==> config.mk <==
export PLATFORM = asap7
export DESIGN_NAME = ras
export DESIGN_NICKNAME = d
export VERILOG_FILES = /design/src/rtl/ras.sv
export SDC_FILE = /design/constraint.sdc
export NUM_CORES = 1
export LEC_CHECK = 0
export BUFFER_PORTS_ARGS = -buffer_cell BUFx2_ASAP7_75t_R
export CAP_MARGIN = 0
export CORE_MARGIN = 1.2
export CORE_UTILIZATION = 56
export CORNER = TC
export DETAILED_ROUTE_END_ITERATION = 16
export MAX_ROUTING_LAYER = M5
export PLACE_DENSITY_LB_ADDON = 0.3
export SLEW_MARGIN = 20
export SYNTH_ARGS = -nofsm -noshare
export SYNTH_HDL_FRONTEND = slang
export SYNTH_SLANG_ARGS = --single-unit
==> constraint.sdc <==
# times in ps, capacitances in fF
create_clock -name CLK -period 266 [get_ports CLK]
set_input_delay 13.3 -clock CLK [delete_from_list [all_inputs] [get_ports CLK]]
set_output_delay 13.3 -clock CLK [all_outputs]
set_load 10 [all_outputs]
==> src/rtl/ras.sv <==
// Return address stack: circular buffer of predicted return targets.
// Overflow overwrites the oldest entry; the pointer is restorable from checkpoints.
module ras #(
    parameter int RAS_ENTRIES      = 8,
    parameter int RAS_INDEX_WIDTH  = $clog2(RAS_ENTRIES),
    parameter int RAS_TARGET_WIDTH = 31
) (
    input  logic                        CLK,
    input  logic                        nRST,
    input  logic                        push_valid,
    input  logic [RAS_TARGET_WIDTH-1:0] push_target,
    input  logic                        pop_valid,
    input  logic                        restore_valid,
    input  logic [RAS_INDEX_WIDTH-1:0]  restore_index,
    input  logic [RAS_INDEX_WIDTH:0]    restore_count,
    output logic [RAS_TARGET_WIDTH-1:0] pop_target,
    output logic [RAS_INDEX_WIDTH-1:0]  ras_index,
    output logic [RAS_INDEX_WIDTH:0]    ras_count,
    output logic                        ras_empty
);

    localparam int IW = RAS_INDEX_WIDTH;
    localparam int CW = RAS_INDEX_WIDTH + 1;
    localparam int TW = RAS_TARGET_WIDTH;
    localparam logic [CW-1:0] FULL = CW'(RAS_ENTRIES);

    logic [TW-1:0] entry_q [RAS_ENTRIES];
    logic [TW-1:0] entry_d [RAS_ENTRIES];
    logic [IW-1:0] index_q, index_d;
    logic [CW-1:0] count_q, count_d;

    logic [IW-1:0] top_idx;
    logic          empty;

    assign top_idx = index_q - IW'(1);
    assign empty   = (count_q == '0);

    always_comb begin
        entry_d = entry_q;
        index_d = index_q;
        count_d = count_q;
        if (restore_valid) begin
            index_d = restore_index;
            count_d = (restore_count > FULL) ? FULL : restore_count;
        end else if (push_valid && pop_valid && !empty) begin
            // Tail call: replace the top entry in place
            entry_d[top_idx] = push_target;
        end else if (push_valid) begin
            entry_d[index_q] = push_target;
            index_d = index_q + IW'(1);
            count_d = (count_q == FULL) ? FULL : count_q + CW'(1);
        end else if (pop_valid && !empty) begin
            index_d = top_idx;
            count_d = count_q - CW'(1);
        end
    end

    always_ff @(posedge CLK or negedge nRST) begin
        if (!nRST) begin
            for (int i = 0; i < RAS_ENTRIES; i++) begin
                entry_q[i] <= '0;
            end
            index_q <= '0;
            count_q <= '0;
        end else begin
            entry_q <= entry_d;
            index_q <= index_d;
            count_q <= count_d;
        end
    end

    assign pop_target = entry_q[top_idx];
    assign ras_index  = index_q;
    assign ras_count  = count_q;
    assign ras_empty  = empty;

endmodule

==> impl_metrics.toml, run 1 <==
[worst_setup_path]
crit_type = "reg2out"
cp_max_fo = 36
worstPathArrival_ps = 383
worstSetupStartpointType = "flip-flop"
cp.required_ps = 253
endpoint_kind = "primary output"

[final_layout]
num-fill-cells = 1711
fin_area_um2 = 255
stdcell_count = 2126
area_delta_synth_final_pct = 27.1
drive_gt1_share_pct = 42.6
nets = 2013
diodes = 0

[clocking]
cts_max_path_buffers = 3
cts-root-buf = "BUFx4"
path_clk_slew_ps = 16
clock_latency_ps = 107
cts_tree = "built"
htree_num_levels = 1
cts_buffers = 31
clock-sinks = 255

[logic_synthesis]
syn_area_per_cell_um2 = 0.142
yosys.area.top_type = "DFFASRHQNx1"
synthTopCellsByCount = "NAND2x1 (313), DFFASRHQNx1 (255), OA21x2 (220), INVx1 (132), OA211x2 (127)"
ys_warn_count = 1
ys_ff_latch = 255
syn_inst = 1413
syn_area_um2 = 201
synth_cell_types = 31
synthFlopType = "DFFASRHQNx1"
synth_area_leaders = "DFFASRHQNx1 (48%), NAND2x1 (14%), OA21x2 (11%)"
synth_top_area_share_pct = 48.2
yosysMostFrequentCell = "NAND2x1"
yosysSeqAreaShare_pct = 48.2
synthArstFlopShare_pct = 100

[timing]
setup_viol = 294
skew_ps = 8.52
hold_viol = 2
max_slew_margin_pct = 64.5
drv_slew = 0
period_needed_ps = 397
fin_crit_sh_pct = 149
fmax_ghz = 2.52
worst_slack_ps = -131
tightest_slew_ps = 114
rsz0062_at_grt = "yes"
hold-worst-slack_ps = -1.36

[detailed_routing]
wl_mm = 5.06
initialDrtViolationCount = 553
first_pass_iters = 4
drtAntennaViolNets = 0
vias = 15683
wire_per_inst_um = 2.38
viasPerCell = 7.38
drc = 0

[power_and_ir_drop]
total_leakage_power_nw = 205
power_w = 0.00627
p_per_area_nw_per_um2 = 24600
vdd_drop_max_mv = 7.16

[outcome]
violations = "hold timing, setup timing"
status = "finished with violations"

[placed_design]
gp_congestion = 0.609
dp_cells = 1853
io_buffers = 81
place_hpwl_mm = 2.77
place_area_um2 = 223

[die]
fp.dieW_um = 21.3
rows = 69
die_h_um = 21.3
dieArea_um2 = 455
core_um2 = 351
initial_utilization_pct = 57.2
ios = 82

[global_routing]
grt_util_all_layers_pct = 16.8
grt_max_degree = 60
grt_first_pass_wirelength_mm = 7.63
grt_pass1_vias = 14251
gr-total-overflow = 0

[run]
drv_cap = 0

[hold_path]
hold_path.class = "in2async"
-- power by group --
part	internal, W	switching (W)	total, W	leakage, nW
combinational	0.00160	0.00143	0.00303	148
sequential	0.00196	0.000382	0.00234	47.9
clock	0.000498	0.000399	0.000897	9.44
total	0.00406	0.00221	0.00627	205
-- cells in the final DEF (no fill, tap or decap), drive strengths merged --
cell type | synthesis | layout
AND2 | 36 | 36
AND3 | 33 | 33
AND4 | 4 | 4
AND5 | 2 | 2
AO21 | 41 | 42
AO22 | 1 | 1
AO32 | 3 | 3
AOI21 | 3 | 3
AOI211 | 1 | 1
AOI22 | 2 | 2
BUF | 113 | 432
DFFASRHQN | 255 | 255
INV | 134 | 135
NAND2 | 313 | 313
NOR2 | 5 | 5
NOR3 | 1 | 1
OA21 | 220 | 220
OA211 | 127 | 127
OA31 | 1 | 1
OAI21 | 2 | 2
OAI22 | 1 | 1
OR2 | 3 | 3
OR3 | 99 | 99
OR4 | 5 | 5
TIEHI | 1 | 255
XNOR2 | 7 | 7
-- per-stage QoR --
stage | setup slack, ps | setup TNS [ps] | hold WS [ps] | utilization, %
2_1_floorplan | -30.1 | -6965 | -7.86 | -
3_3_place_gp | -21.0 | -3913 | 26.8 | 63.5
3_5_place_dp | -23.4 | -4370 | 26.9 | 63.5
4_1_cts | -130 | -10393 | 0.135 | 71.6
5_1_grt | -143 | -20356 | 0.683 | 72.7
6_report | -131 | -18542 | -1.36 | 72.7
-- what timing repair did --
item,CTS,global route
pin swaps,7,6
cloned,23,7
hold buffers,162,0
endpoints found under the hold margin,510,0
setup endpoints to repair,290,293
setup buffers,20,14
-- cells by family after synthesis --
logic type             count (synthesis)  synth area share, %
AND/OR/NAND/NOR                      501                 22.0
AO/OA/AOI/OAI                        402                 21.3
flip-flops                           255                 48.2
buffers and inverters                247                 7.95
XOR/XNOR                               7                0.559
other                                  1               0.0218
-- worst max-delay path, stage by stage (launching register included) --
cell and delay, ps:
DFFASRHQNx1 63, BUFx3 34, BUFx10 34, NAND2x1 14, OA211x2 36, OR3x1 30, AND2x2 21, BUFx3 28
-- cell type report --
cell class                      count  area, µm²  area share (%)
Sequential cell                   255       96.7            37.9
Inverter                          134       5.95            2.33
Clock inverter                      1     0.0729          0.0286
Tap cell                          138       4.02            1.58
Tie cell                          255       11.2            4.37
Timing Repair Buffer              382       41.1            16.1
Multi-Input combinational cell    911       88.9            34.8
Clock buffer                       50       7.20            2.82
-- registers in the layout, indices dropped and copies added, names as in the netlist --
signal     count
entry_q      248
ras_count      4
ras_index      3
-- final timing paths --
check | from | to | slack [ps] | depth (start not counted)
worst min-delay path | nRST | entry_q[53]$_DFFE_PN0P_ | -1 | 6
worst min register to register | entry_q[206]$_DFFE_PN0P_ | entry_q[206]$_DFFE_PN0P_ | 70 | 2
worst max register to register | ras_index[1]$_DFFE_PN0P_ | entry_q[140]$_DFFE_PN0P_ | -72 | 11
worst max-delay path | ras_index[1]$_DFFE_PN0P_ | pop_target[3] | -131 | 7
min in group CLK | push_valid | ras_index[2]$_DFFE_PN0P_ | 7 | 5
max in group asynchronous | nRST | entry_q[225]$_DFFE_PN0P_ | 159 | 7
-- layer usage --
layer	routed length [µm]	track usage, %
M3	2550	26.9
M7	0	-
M6	0	-
M4	824	2.68
M2	1580	31.6
M5	103	1.98
(Power assumes the default switching activity.)
==> run 2, diff against run 1 <==
==> constraint.sdc (replaced) <==
# times in ps, capacitances in fF
create_clock -name CLK -period 321 [get_ports CLK]
set_input_delay 16.05 -clock CLK [delete_from_list [all_inputs] [get_ports CLK]]
set_output_delay 16.05 -clock CLK [all_outputs]
set_load 10 [all_outputs]
==> impl_metrics.toml, run 2 (synthesis gave the netlist of run 1 again) <==
[final_layout]
stdcell_count = 2104
drive_gt1_share_pct = 42.4
layout_common_cells = "NAND2x1 (296), DFFASRHQNx1 (255), TIEHIx1 (255)"
final_common_cell = "NAND2x1"
largest_reg_flops = 248
diodes = 0
area_delta_synth_final_pct = 25.4
finish.utilization_pct = 71.7
nets = 1985
regMostFlops = "entry_q"

[power_and_ir_drop]
power_w = 0.00526
total_leakage_power_nw = 192
p_per_area_nw_per_um2 = 20900
vdd_drop_max_mv = 5.40

[clocking]
clock_latency_ps = 106
path_clk_slew_ps = 17
htree_num_levels = 1
cts_tree = "built"
cts-root-buf = "BUFx4"
clock-sinks = 255
cts_buffers = 30
cts_max_path_buffers = 3

[die]
dieArea_um2 = 455
die_h_um = 21.3
ios = 82
fp.dieW_um = 21.3
rows = 69
initial_utilization_pct = 57.2
core_um2 = 351

[timing]
max_slew_margin_pct = 55.6
hold-worst-slack_ps = 8.00
fmax_ghz = 2.50
hold_viol = 0
tightest_slew_ps = 142
worst_slack_ps = -79.3
rsz0062_at_grt = "yes"
setup_viol = 78
period_needed_ps = 400
drv_slew = 0
fin_crit_sh_pct = 125
skew_ps = 10.8

[worst_setup_path]
crit_type = "reg2out"
endpoint_kind = "primary output"
cp_max_fo = 39
worstPathArrival_ps = 384
worstSetupStartpointType = "flip-flop"
cp.required_ps = 305

[detailed_routing]
first_pass_iters = 4
drtAntennaViolNets = 0
viasPerCell = 7.29
drc = 0
vias = 15328
initialDrtViolationCount = 388
wl_mm = 4.76
wire_per_inst_um = 2.26

[placed_design]
io_buffers = 81
gp_congestion = 0.596
place_hpwl_mm = 2.68
dp_cells = 1837

[run]
drv_cap = 0

[global_routing]
grt_pass1_vias = 13418
grt_first_pass_wirelength_mm = 6.89
grt_util_all_layers_pct = 14.8
grt_max_degree = 64
gr-total-overflow = 0

[outcome]
violations = "setup timing"
status = "finished with violations"

[hold_path]
hold_path.class = "in2async"
run 2: changes by cell type in the layout (fill, tap and decap cells not counted), sizes merged:
cell	previous run	this run
BUF	432	409
INV	135	137
AO21	42	41
run 2: final cells by class:
class                      count  area (µm²)
clock buffer                  53        8.62
clock inverter                 3       0.219
fill                        1667        99.4
inverter                     134        5.95
multi-input combinational    910        89.3
sequential                   255        96.7
tap                          138        4.02
tie                          255        11.2
timing repair buffer         356        35.7
run 2: where the power goes:
part           total, W  internal, W  switching (W)
sequential      0.00194      0.00162       0.000323
combinational   0.00246      0.00129        0.00117
clock          0.000857     0.000512       0.000345
run 2: per-layer routing:
metal	share of wire, %	routed length (µm)	track usage, %	vias to the layer above
M1	-	-	-	5514
M2	33	1590	28.8	8421
M3	49	2330	22.9	1289
M4	16	740	2.35	104
M5	2.0	97	1.67	0
M6	0	0	-	0
M7	0	0	-	-
run 2: worst paths after layout:
| path | to | startpoint | slack (ps) | cells after the start |
|---|---|---|---|---|
| min reg2reg | entry_q[195]$_DFFE_PN0P_ | entry_q[195]$_DFFE_PN0P_ | 70 | 2 |
| max reg2reg | entry_q[100]$_DFFE_PN0P_ | ras_index[0]$_DFFE_PN0P_ | -13 | 9 |
| min in group CLK | entry_q[40]$_DFFE_PN0P_ | push_target[9] | 11 | 6 |
| min | entry_q[55]$_DFFE_PN0P_ | nRST | 8 | 7 |
| max in group asynchronous | entry_q[101]$_DFFE_PN0P_ | nRST | 148 | 10 |
| max | pop_target[23] | ras_index[1]$_DFFE_PN0P_ | -79 | 8 |
run 2: through the flow:
stage | setup slack (ps) | TNS, ps | instance area (µm²)
floorplan | 21.0 | 0 | 212
global placement | 9.57 | 0 | 220
detailed placement | 6.93 | 0 | 220
CTS | -83.2 | -2422 | 244
global route | -91.7 | -3406 | 252
finish | -79.3 | -2581 | 252
run 2: critical path, cell delays in order (launching register included):
cell and delay, ps:
DFFASRHQNx1 59, BUFx6f 23, BUFx6f 23, BUFx12f 26, NAND2x1 13, OA211x2 35, OR3x1 29, AND2x2 23
BUFx6f 23
run 2: repair_timing:
action | CTS | global route
resized for setup | 95 | 85
pin swaps | 2 | 14
endpoints found under the setup margin | 43 | 129
hold endpoints to repair | 510 | 21
cloned | 1 | 18
setup buffers | 5 | 19
hold buffers | 168 | 3
